`src/rtl/mux_2to1_arbiter_if.sv`:
```
// Bundle of the two requester handshakes, the registered output handshake
// and the arbiter status signals (sel, busy) for mux_2to1_arbiter.
// slave  : arbiter side (drives ready_a/ready_b, out, out_valid, sel, busy).
// master : environment side (drives requester data/valids and out_ready).
interface mux_2to1_arbiter_if #(
  parameter int WIDTH = 4
);
  logic [WIDTH-1:0] a;
  logic             valid_a;
  logic             ready_a;
  logic [WIDTH-1:0] b;
  logic             valid_b;
  logic             ready_b;
  logic [WIDTH-1:0] out;
  logic             out_valid;
  logic             out_ready;
  logic             sel;
  logic             busy;

  modport slave (
    input  a, valid_a, b, valid_b, out_ready,
    output ready_a, ready_b, out, out_valid, sel, busy
  );

  modport master (
    output a, valid_a, b, valid_b, out_ready,
    input  ready_a, ready_b, out, out_valid, sel, busy
  );
endinterface

```
`src/rtl/mux_2to1_arbiter.sv`:
```
// mux_2to1_arbiter: round-robin arbiter owning the select of a 2-to-1 data
// mux. One requester is granted at a time for bursts of up to HOLD_MAX beats;
// the selected beat is registered into a single-entry output stage with its
// own valid/ready handshake.
//
// Optional build macro: MUX_ARB_FIXED_PRIO_EN
//   defined   -> no round-robin pointer; an IDLE tie always grants A.
//   undefined -> round-robin pointer decides IDLE ties (default).
module mux_2to1_arbiter #(
  parameter int WIDTH    = 4,
  parameter int HOLD_MAX = 4   // legal range 1..15
) (
  input  logic                  clk,
  input  logic                  reset,
  mux_2to1_arbiter_if.slave     bus
);

  typedef enum logic [1:0] {
    ST_IDLE    = 2'd0,
    ST_GRANT_A = 2'd1,
    ST_GRANT_B = 2'd2
  } state_e;

  localparam logic [3:0] HOLD_MAX_C = 4'(HOLD_MAX);

  state_e           state_q, state_d;
  logic [3:0]       count_q, count_d;
  logic             sel_q, sel_d;
  logic [WIDTH-1:0] out_q, out_d;
  logic             out_valid_q, out_valid_d;

  logic             space_s;
  logic             ready_a_s;
  logic             ready_b_s;
  logic             acc_a_s;
  logic             acc_b_s;
  logic [3:0]       count_inc_s;
  logic             enter_a_s;
  logic             enter_b_s;
  logic             tie_b_s;   // 1: an IDLE tie goes to B

`ifdef MUX_ARB_FIXED_PRIO_EN
  assign tie_b_s = 1'b0;
`else
  logic ptr_q, ptr_d;        // 0: A wins next tie, 1: B wins next tie
  assign tie_b_s = ptr_q;
`endif

  // Output stage can take a beat when empty or being drained this cycle.
  assign space_s     = !out_valid_q | bus.out_ready;
  assign ready_a_s   = (state_q == ST_GRANT_A) & space_s;
  assign ready_b_s   = (state_q == ST_GRANT_B) & space_s;
  assign acc_a_s     = bus.valid_a & ready_a_s;
  assign acc_b_s     = bus.valid_b & ready_b_s;
  assign count_inc_s = count_q + 4'd1;

  assign bus.ready_a   = ready_a_s;
  assign bus.ready_b   = ready_b_s;
  assign bus.out       = out_q;
  assign bus.out_valid = out_valid_q;
  assign bus.sel       = sel_q;
  assign bus.busy      = (state_q != ST_IDLE);

  // Next-state, burst counter, select and output-stage computation.
  always_comb begin
    state_d     = state_q;
    count_d     = count_q;
    sel_d       = sel_q;
    out_d       = out_q;
    out_valid_d = out_valid_q;
    enter_a_s   = 1'b0;
    enter_b_s   = 1'b0;

    // Output stage: load the accepted beat, else drain on out_ready.
    if (acc_a_s) begin
      out_d       = bus.a;
      out_valid_d = 1'b1;
    end else if (acc_b_s) begin
      out_d       = bus.b;
      out_valid_d = 1'b1;
    end else if (bus.out_ready) begin
      out_valid_d = 1'b0;
    end else begin
      out_valid_d = out_valid_q;
    end

    case (state_q)
      ST_IDLE: begin
        if (bus.valid_a && bus.valid_b) begin
          if (tie_b_s) begin
            enter_b_s = 1'b1;
          end else begin
            enter_a_s = 1'b1;
          end
        end else if (bus.valid_a) begin
          enter_a_s = 1'b1;
        end else if (bus.valid_b) begin
          enter_b_s = 1'b1;
        end else begin
          count_d = 4'd0;
        end
      end

      ST_GRANT_A: begin
        if (acc_a_s) begin
          if (count_inc_s == HOLD_MAX_C) begin
            // Burst limit reached: hand over if B waits, else restart or stop.
            if (bus.valid_b) begin
              enter_b_s = 1'b1;
            end else if (bus.valid_a) begin
              count_d = 4'd0;
            end else begin
              state_d = ST_IDLE;
              count_d = 4'd0;
            end
          end else begin
            count_d = count_inc_s;
          end
        end else if (!bus.valid_a) begin
          // Early release by A.
          if (bus.valid_b) begin
            enter_b_s = 1'b1;
          end else begin
            state_d = ST_IDLE;
            count_d = 4'd0;
          end
        end else begin
          // A waiting on backpressure: freeze state and count.
          count_d = count_q;
        end
      end

      ST_GRANT_B: begin
        if (acc_b_s) begin
          if (count_inc_s == HOLD_MAX_C) begin
            if (bus.valid_a) begin
              enter_a_s = 1'b1;
            end else if (bus.valid_b) begin
              count_d = 4'd0;
            end else begin
              state_d = ST_IDLE;
              count_d = 4'd0;
            end
          end else begin
            count_d = count_inc_s;
          end
        end else if (!bus.valid_b) begin
          if (bus.valid_a) begin
            enter_a_s = 1'b1;
          end else begin
            state_d = ST_IDLE;
            count_d = 4'd0;
          end
        end else begin
          count_d = count_q;
        end
      end

      default: begin
        state_d = ST_IDLE;
        count_d = 4'd0;
      end
    endcase

    // Entering a grant always restarts the burst and moves the mux select.
    if (enter_a_s) begin
      state_d = ST_GRANT_A;
      count_d = 4'd0;
      sel_d   = 1'b0;
    end else if (enter_b_s) begin
      state_d = ST_GRANT_B;
      count_d = 4'd0;
      sel_d   = 1'b1;
    end else begin
      sel_d   = sel_q;
    end
  end

  // Arbiter state, burst counter, select and output stage registers.
  always_ff @(posedge clk) begin
    if (reset) begin
      state_q     <= ST_IDLE;
      count_q     <= 4'd0;
      sel_q       <= 1'b0;
      out_q       <= '0;
      out_valid_q <= 1'b0;
    end else begin
      state_q     <= state_d;
      count_q     <= count_d;
      sel_q       <= sel_d;
      out_q       <= out_d;
      out_valid_q <= out_valid_d;
    end
  end

`ifndef MUX_ARB_FIXED_PRIO_EN
  // Round-robin pointer: after granting one requester, favour the other.
  always_comb begin
    if (enter_a_s) begin
      ptr_d = 1'b1;
    end else if (enter_b_s) begin
      ptr_d = 1'b0;
    end else begin
      ptr_d = ptr_q;
    end
  end

  // Round-robin pointer register, A favoured out of reset.
  always_ff @(posedge clk) begin
    if (reset) begin
      ptr_q <= 1'b0;
    end else begin
      ptr_q <= ptr_d;
    end
  end
`endif

endmodule

```
`src/flat_wrapper.sv`:
```
// flat-port wrapper written by rule: the top's interface ports become plain ports
module mux_2to1_arbiter_flat 
#(
  parameter int WIDTH    = 4,
  parameter int HOLD_MAX = 4                       
)
  (clk, reset, bus_a, bus_valid_a, bus_b, bus_valid_b, bus_out_ready, bus_ready_a, bus_ready_b, bus_out, bus_out_valid, bus_sel, bus_busy);
  mux_2to1_arbiter_if #(.WIDTH(WIDTH)) bus_i ();
  input  logic clk;
  input  logic reset;
  input wire logic [$bits(bus_i.a)-1:0] bus_a;
  input wire logic [$bits(bus_i.valid_a)-1:0] bus_valid_a;
  input wire logic [$bits(bus_i.b)-1:0] bus_b;
  input wire logic [$bits(bus_i.valid_b)-1:0] bus_valid_b;
  input wire logic [$bits(bus_i.out_ready)-1:0] bus_out_ready;
  output wire logic [$bits(bus_i.ready_a)-1:0] bus_ready_a;
  output wire logic [$bits(bus_i.ready_b)-1:0] bus_ready_b;
  output wire logic [$bits(bus_i.out)-1:0] bus_out;
  output wire logic [$bits(bus_i.out_valid)-1:0] bus_out_valid;
  output wire logic [$bits(bus_i.sel)-1:0] bus_sel;
  output wire logic [$bits(bus_i.busy)-1:0] bus_busy;
  assign bus_i.a = bus_a;
  assign bus_i.valid_a = bus_valid_a;
  assign bus_i.b = bus_b;
  assign bus_i.valid_b = bus_valid_b;
  assign bus_i.out_ready = bus_out_ready;
  assign bus_ready_a = bus_i.ready_a;
  assign bus_ready_b = bus_i.ready_b;
  assign bus_out = bus_i.out;
  assign bus_out_valid = bus_i.out_valid;
  assign bus_sel = bus_i.sel;
  assign bus_busy = bus_i.busy;
  mux_2to1_arbiter #(.WIDTH(WIDTH), .HOLD_MAX(HOLD_MAX)) u_core (.clk(clk), .reset(reset), .bus(bus_i));
endmodule
```
`config.mk`:
```
export PLATFORM = asap7
export DESIGN_NAME = mux_2to1_arbiter_flat
export DESIGN_NICKNAME = d
export VERILOG_FILES = /design/src/rtl/mux_2to1_arbiter_if.sv /design/src/rtl/mux_2to1_arbiter.sv /design/src/flat_wrapper.sv
export SDC_FILE = /design/constraint.sdc
export NUM_CORES = 1
export LEC_CHECK = 0
export ABC_CLOCK_PERIOD_IN_PS = 868
export BUFFER_PORTS_ARGS = -buffer_cell BUFx2_ASAP7_75t_R
export CORE_MARGIN = 1.5
export CORE_UTILIZATION = 35
export CORNER = WC
export CTS_BUF_LIST = BUFx4_ASAP7_75t_R
export DETAILED_ROUTE_END_ITERATION = 10
export SYNTH_ARGS = -nofsm -noshare
export SYNTH_HDL_FRONTEND = slang
export SYNTH_SLANG_ARGS = --single-unit
```
`constraint.sdc`:
```
# times in ps, capacitances in fF
create_clock -name clk -period 868 [get_ports clk]
set_clock_uncertainty 20 [all_clocks]
set_input_delay 86.8 -clock clk [delete_from_list [all_inputs] [get_ports clk]]
set_output_delay 86.8 -clock clk [all_outputs]
set_load 0.5 [all_outputs]
```
==> flow_summary.toml, run 1 <==
[critical_path]
crit_end = "bus_ready_b"
r2r_slack_ps = 440
critical_path_depth = 3
path_cells = "INVx1 -> AND3x1 -> BUFx2"
crit_arrival_ps = 337
timing.critical_path.to_type = "primary output"
r2r-start = "u_core.state_q[0]"
r2r_cells = 5
crit_family = "flip-flops"
path_class = "flop to primary output"
r2r_end = "u_core.count_q[1]"
critPathMaxFanout = 12
critPathSlowestCell = "DFFHQNx1"
startpoint = "u_core.state_q[1]"
timing.critical_path.buf_inv = 2
max_stage_delay_ps = 135
required_ps = 761
start_kind = "flop"

[logic_synthesis]
synth_warnings = 1
synthesis.nets = 127
synthTopCellsByArea = "DFFHQNx1, AO21x1, OA211x2"
synth_cell_type_count = 28
synth_top_cell_area_share = 0.280
async_flop_share = 0
syn_area_um2 = 13.5
synthCells = 114
synthTopCellsByCount = "AO21x1, DFFHQNx1, INVx1"
synth_seq_area_share = 0.280
syn_area_per_cell_um2 = 0.119
synth-seq-cells = 13
synth_ff_type = "DFFHQNx1"
synth.largest_area_cell = "DFFHQNx1"

[floorplanning]
initial_core_util = 0.370
fp.dieW_um = 9.21
die_h_um = 9.21
std_cell_rows = 22
io_pins = 22
coreArea_um2 = 36.6
fp.dieArea_um2 = 84.9

[cts]
postCtsHoldBufs = 0
cts_tree = "done"
cts.sinks = 13
root_buffer = "BUFx4"
cts_buffer_depth = 2
clk_latency_ps = 70
cts_buffers = 3
cts-resized-gates = 0
postCtsSetupBuffers = 0
h-tree-depth = 1
clkTransAtPathRegs_ps = 26

[grt]
grt_pass1_wl_um = 415
grt_overflow_total = 0
grt_pass1_vias = 913
grt_use_total = 0.0373
grt_max_degree = 14

[power]
p_comb_frac = 0.270
power.density_nw_per_um2 = 2480
p_sw_mw = 0.0104
swShare = 0.273
p_leak_nw = 187
seq_power_share = 0.445
p_int_mw = 0.0274
max-vdd-ir-drop_mv = 0.613
clkPwrFrac = 0.286

[placed_design]
hpwlAfterDp_um = 204
port_buffers = 21
gp_congestion = 0.498

[timing]
hold_violations = 0
finalSetupViolations = 0
slew_headroom = 0.429
finalSetupTns_ps = 0
rsz0062_at_grt = "false"
drv_slew = 0
finalCritPeriodShare = 0.511
whs_ps = 20.7
timing.fmax_mhz = 2250
fin_crit_ps = 444
tightest_slew_ps = 183

[routing]
drc = 0
routed_wl_um = 250
dr.pass1.iters = 3
drtIter0Drc = 22
routed_via_density = 5.64
wire_per_inst_um = 1.47
num_vias = 959
antenna_left = 0

[cells_and_area]
num_antenna_cells = 0
layout-drive-gt1-share = 0.413
syn_to_final_growth_pct = 13.3
nNetsFinal = 140

[outcome]
status = "finished clean"

[job]
cap_violations = 0

[min_path]
hp-class = "input pin to flop"
==> state kept, by name (all words and copies together) (netlist names) <==
name and count:
u_core.bus.sel 1, u_core.count_q 4, u_core.bus.out_valid 1, u_core.ptr_q 1, u_core.state_q 2, u_core.bus.out 4
==> stage by stage <==
| step | utilization | setup WS (ps) | power [mW] | std cells | instance area (um2) |
|---|---|---|---|---|---|
| floorplan | - | 460 | 0.0268 | 114 | 13.5 |
| global placement | 0.407 | 433 | 0.0277 | 166 | 14.9 |
| detailed placement | 0.407 | 435 | 0.0277 | 166 | 14.9 |
| CTS | 0.419 | 421 | 0.0383 | 170 | 15.3 |
| global route | 0.419 | 409 | 0.0392 | 170 | 15.3 |
| finish | 0.419 | 424 | 0.0380 | 170 | 15.3 |
==> worst min path at each step <==
stage	start	end	slack [ps]	depth (start not counted)
floorplan	reset	u_core.bus.out_valid	58	1
global placement	u_core.bus.sel	u_core.bus.sel	94	2
detailed placement	u_core.bus.sel	u_core.bus.sel	95	2
CTS	reset	u_core.ptr_q	21	2
global route	reset	u_core.ptr_q	22	2
finish	reset	u_core.ptr_q	21	2
==> cell usage in the layout, fill, tap and decap left out, types with 2 or more instances in the layout <==
| cell type | netlist | routed |
|---|---|---|
| BUFx2 | 8 | 21 |
| AO21x1 | 13 | 13 |
| DFFHQNx1 | 13 | 13 |
| INVx1 | 12 | 12 |
| NAND2x1 | 8 | 8 |
| AND2x2 | 8 | 8 |
| AND3x1 | 7 | 7 |
| OA211x2 | 7 | 7 |
| AOI21x1 | 5 | 5 |
| OAI21x1 | 4 | 4 |
| BUFx4 | 0 | 4 |
| NOR2x1 | 3 | 3 |
| OA21x2 | 3 | 3 |
| OR2x4 | 2 | 2 |
| AND4x2 | 2 | 2 |
| OAI22x1 | 2 | 2 |
| OR2x2 | 2 | 2 |
| OR3x1 | 2 | 2 |
| AO32x1 | 2 | 2 |
==> per-layer routing <==
layer	global-route usage	routed length, um
M7	0	0
M6	0	0
M2	0.0758	99
M4	0.0194	16
M5	0.0171	17
M3	0.0702	117
==> layout make-up <==
class	count	area [um2]
Tap cell	44	1.28
Clock buffer	4	0.408
Sequential cell	13	3.79
Timing Repair Buffer	21	1.53
Multi-Input combinational cell	75	7.63
Fill cell	193	21.3
Inverter	13	0.671
==> cells by family (layout without fill, tap and decap cells) <==
group	count (synthesis)	count (layout)	synth area share
buffers and inverters	26	38	0.155
and+or+nand+nor	35	35	0.236
DFF	13	13	0.280
AOI/OAI and AO/OA	39	39	0.316
xor gates and xnor gates	1	1	0.0119
==> power by group through the flow <==
| stage | combinational [mW] | sequential [mW] | clock, mW |
|---|---|---|---|
| 2_1_floorplan | 0.0102 | 0.0166 | 0 |
| 3_3_place_gp | 0.0103 | 0.0173 | 0 |
| 3_5_place_dp | 0.0103 | 0.0174 | 0 |
| 4_1_cts | 0.0104 | 0.0169 | 0.0110 |
| 5_1_grt | 0.0110 | 0.0170 | 0.0113 |
| 6_report | 0.0102 | 0.0169 | 0.0108 |
No activity file was read; power rests on OpenSTA's default activity.
==> inputs of run 2 (changes only) <==
Settings changed: ABC_CLOCK_PERIOD_IN_PS 868 to 380.
Clock period 868 ps to 380 ps, I/O delays scaled along.
==> flow_summary.toml, run 2 (same netlist as run 1, synthesis figures left out) <==
[cts]
cts_buffer_depth = 2
cts-resized-gates = 0
cts.sinks = 13
cts_buffers = 3
clkTransAtPathRegs_ps = 26
h-tree-depth = 1
clk_latency_ps = 69
root_buffer = "BUFx4"
cts_tree = "done"

[critical_path]
crit_arrival_ps = 312
timing.critical_path.to_type = "primary output"
r2r_end = "u_core.count_q[1]"
r2r_slack_ps = 11
required_ps = 322
path_class = "flop to primary output"
r2r_cells = 6
critPathMaxFanout = 9
start_kind = "flop"
r2r-start = "u_core.state_q[0]"

[placed_design]
hpwlAfterDp_um = 226
port_buffers = 21
gp_congestion = 0.482

[timing]
whs_ps = 7.68
timing.fmax_mhz = 2700
finalSetupViolations = 0
hold_violations = 0
drv_slew = 0
finalCritPeriodShare = 0.974
tightest_slew_ps = 80.1
slew_headroom = 0.750
rsz0062_at_grt = "false"
fin_crit_ps = 370

[floorplanning]
coreArea_um2 = 36.6
initial_core_util = 0.370
fp.dieW_um = 9.21
io_pins = 22
fp.dieArea_um2 = 84.9
die_h_um = 9.21
std_cell_rows = 22

[cells_and_area]
layout-drive-gt1-share = 0.475
final_common_cell = "BUFx2"
num_antenna_cells = 0
mostFrequentLayoutCells = "BUFx2, AO21x1, DFFHQNx1, INVx1"
syn_to_final_growth_pct = 22.4
nNetsFinal = 155

[routing]
routed_via_density = 5.73
routed_wl_um = 271
dr.pass1.iters = 2
drtIter0Drc = 28
num_vias = 1060
wire_per_inst_um = 1.46
drc = 0
antenna_left = 0

[power]
power.density_nw_per_um2 = 5390
p_comb_frac = 0.316
total_power_mw = 0.0892
swShare = 0.271
p_int_mw = 0.0648
seq_power_share = 0.412
p_leak_nw = 212
p_sw_mw = 0.0242
clkPwrFrac = 0.273
max-vdd-ir-drop_mv = 1.56

[min_path]
min_path_cells = 3
hp-class = "input pin to flop"
hold_path_end = "u_core.ptr_q"
hold_start = "bus_valid_a"

[grt]
grt_use_total = 0.0403
grt_max_degree = 12
grt_overflow_total = 0
grt_pass1_wl_um = 448
grt_pass1_vias = 993

[outcome]
status = "finished clean"

[job]
cap_violations = 0
run 2: metrics by stage:
step / TNS (ps) / std cells / utilization / worst slack, ps / area [um2]
after floorplan: -21.1 / 114 / - / -21.1 / 13.5
after global placement: 0 / 177 / 0.433 / 9.73 / 15.8
after detailed placement: 0 / 177 / 0.433 / 4.21 / 15.8
after CTS: 0 / 184 / 0.450 / 4.27 / 16.5
after global routing: 0 / 185 / 0.453 / 1.62 / 16.5
final: 0 / 185 / 0.453 / 9.96 / 16.5
run 2: area by class of cell:
class | count | area [um2]
tap | 44 | 1.28
sequential | 13 | 3.79
multi-input combinational | 75 | 7.68
fill | 198 | 20.0
inverter | 13 | 0.671
clock buffer | 4 | 0.408
timing repair buffer | 36 | 2.71
run 2: worst max path at each step:
stage	cells past startpoint	slack, ps	endpoint	start
5_1_grt	5	2	u_core.count_q[1]	u_core.state_q[1]
3_5_place_dp	5	4	u_core.count_q[1]	u_core.state_q[1]
4_1_cts	5	4	u_core.count_q[1]	u_core.state_q[1]
3_3_place_gp	6	10	u_core.count_q[1]	u_core.state_q[1]
2_1_floorplan	8	-21	u_core.count_q[1]	u_core.state_q[0]
6_report	5	10	bus_ready_a	u_core.state_q[0]
run 2: power by group through the flow:
| stage | logic, mW | registers (mW) | clock network (mW) |
|---|---|---|---|
| finish | 0.0282 | 0.0367 | 0.0243 |
| global route | 0.0298 | 0.0368 | 0.0261 |
| CTS | 0.0280 | 0.0368 | 0.0250 |
| detailed placement | 0.0275 | 0.0379 | 0 |
| global placement | 0.0274 | 0.0379 | 0 |
| floorplan | 0.0231 | 0.0378 | 0 |
run 2: critical path: stages (launching register included):
cell and delay [ps]:
DFFHQNx1 81, BUFx6f 43, INVx8 15, AND3x1 41, BUFx2 33, BUFx2 27
run 2: layer usage:
metal	wire [um]	vias to the layer above	track usage
M7	0	-	0
M6	0	0	0
M5	19	0	0.0186
M4	15	23	0.0179
M3	136	44	0.0825
M2	100	553	0.0769
M1	-	440	-
run 2: timing repair:
item                                    CTS  global route
endpoints found under the setup margin    1             1
hold endpoints to repair                  2             0
hold buffers                              2             0
setup buffers                             1             1
==> inputs of run 3 (changes only) <==
Settings changed: CORE_UTILIZATION 35 to 25.
==> flow_summary.toml, run 3 (same netlist as run 1, synthesis figures left out) <==
[min_path]
hp-class = "input pin to flop"
min_path_cells = 3

[grt]
gr-usage-m3 = 0.0662
grt_pass1_vias = 1023
use_m2 = 0.0726
grt_max_degree = 12
grt_use_total = 0.0333
busiest_layer = "M2"
grt_overflow_total = 0
m4_usage = 0.0177
grt_pass1_wl_um = 475

[routing]
routed_wl_um = 286
antenna_left = 0
num_vias = 1070
dr.pass1.iters = 2
drtIter0Drc = 6
wire_per_inst_um = 1.46
routed_via_density = 5.46
drc = 0

[cts]
clk_latency_ps = 70
cts_buffer_depth = 2
cts.sinks = 13
h-tree-depth = 1
cts-resized-gates = 0
cts_tree = "done"
cts_buffers = 3
clkTransAtPathRegs_ps = 26
root_buffer = "BUFx4"

[cells_and_area]
syn_to_final_growth_pct = 25.9
layout-drive-gt1-share = 0.486
nNetsFinal = 158
final_common_cell = "BUFx2"
fin_util = 0.332
fillers = 249
num_antenna_cells = 0
mostFrequentLayoutCells = "BUFx2, AO21x1, DFFHQNx1, INVx1"

[floorplanning]
io_pins = 22
initial_core_util = 0.264
die_h_um = 10.4
coreArea_um2 = 51.2
fp.dieW_um = 10.4
std_cell_rows = 26
fp.dieArea_um2 = 107

[timing]
timing.fmax_mhz = 2740
tightest_slew_ps = 82.5
fin_crit_ps = 365
finalCritPeriodShare = 0.961
hold_violations = 0
rsz0062_at_grt = "false"
slew_headroom = 0.742
finalWorstSetupSlack_ps = 14.9
finalSetupTns_ps = 0
whs_ps = 8.43
finalSetupViolations = 0
drv_slew = 0

[critical_path]
required_ps = 322
crit_family = "buffers and inverters"
path_class = "flop to primary output"
r2r_cells = 5
max_stage_delay_ps = 81
critPathMaxFanout = 7
crit_arrival_ps = 307
critical_path_depth = 5
critPathSlowestCell = "DFFHQNx1"
critical_path.most_common_cell = "BUFx2"
path_cells = "BUFx6f -> INVx8 -> AND3x1 -> BUFx2 -> BUFx2"
timing.critical_path.buf_inv = 4
timing.critical_path.to_type = "primary output"
start_kind = "flop"

[placed_design]
preCtsSetupSlack_ps = 8.84
hpwlAfterDp_um = 238
port_buffers = 21
gp_congestion = 0.486

[power]
power.density_nw_per_um2 = 5340
p_leak_nw = 216
total_power_mw = 0.0909
max-vdd-ir-drop_mv = 1.05

[outcome]
status = "finished clean"

[job]
cap_violations = 0
-- run 3: cell count changes in the layout (fill, tap and decap cells not counted) --
cell   delta
BUFx2     +2
BUFx3     +1
-- run 3: area by class of cell --
type | count | area [um2] | share of cell area
multi-input cells | 75 | 7.68 | 0.452
well taps | 52 | 1.52 | 0.0891
flip-flops and latches | 13 | 3.79 | 0.223
clock buffers | 4 | 0.408 | 0.0240
repair buffers | 39 | 2.95 | 0.173
inverters | 13 | 0.671 | 0.0394
-- run 3: report_power, final --
part	switching [mW]	internal, mW
Combinational	0.0136	0.0153
Sequential	0.00119	0.0355
Clock	0.0104	0.0147
Total	0.0252	0.0655
-- run 3: per-stage QoR --
step / instance area [um2] / std cells
2_1_floorplan: 13.5 / 114
3_3_place_gp: 16.1 / 185
3_5_place_dp: 16.1 / 185
4_1_cts: 16.6 / 191
5_1_grt: 17.0 / 196
6_report: 17.0 / 196
-- run 3: repair_timing --
item	4_1_cts	5_1_grt
endpoints found under the setup margin	0	2
setup buffers	0	5
hold buffers	2	0
hold endpoints to repair	2	0
-- run 3: worst register-to-register path, stage delays in order (launching register included) --
cell and delay, ps:
DFFHQNx1 102, INVx1 39, AND3x1 47, AND2x2 38, AOI211x1 43, OA211x2 71
-- run 3: path summary, 6_finish.rpt --
kind | start | to | slack (ps)
max | u_core.state_q[0] | bus_ready_a | 15
min | bus_valid_a | u_core.ptr_q | 8
max reg2reg | u_core.state_q[1] | u_core.count_q[1] | 15
min reg2reg | u_core.bus.sel | u_core.bus.sel | 94
-- run 3: layer usage --
layer  vias to the layer above  wire [um]  share of wire
M1                         446          -              -
M2                         561        117           0.41
M3                          48        135           0.47
M4                          15         25          0.087
M5                           0          7          0.024
M6                           0          0              0
M7                           -          0              0
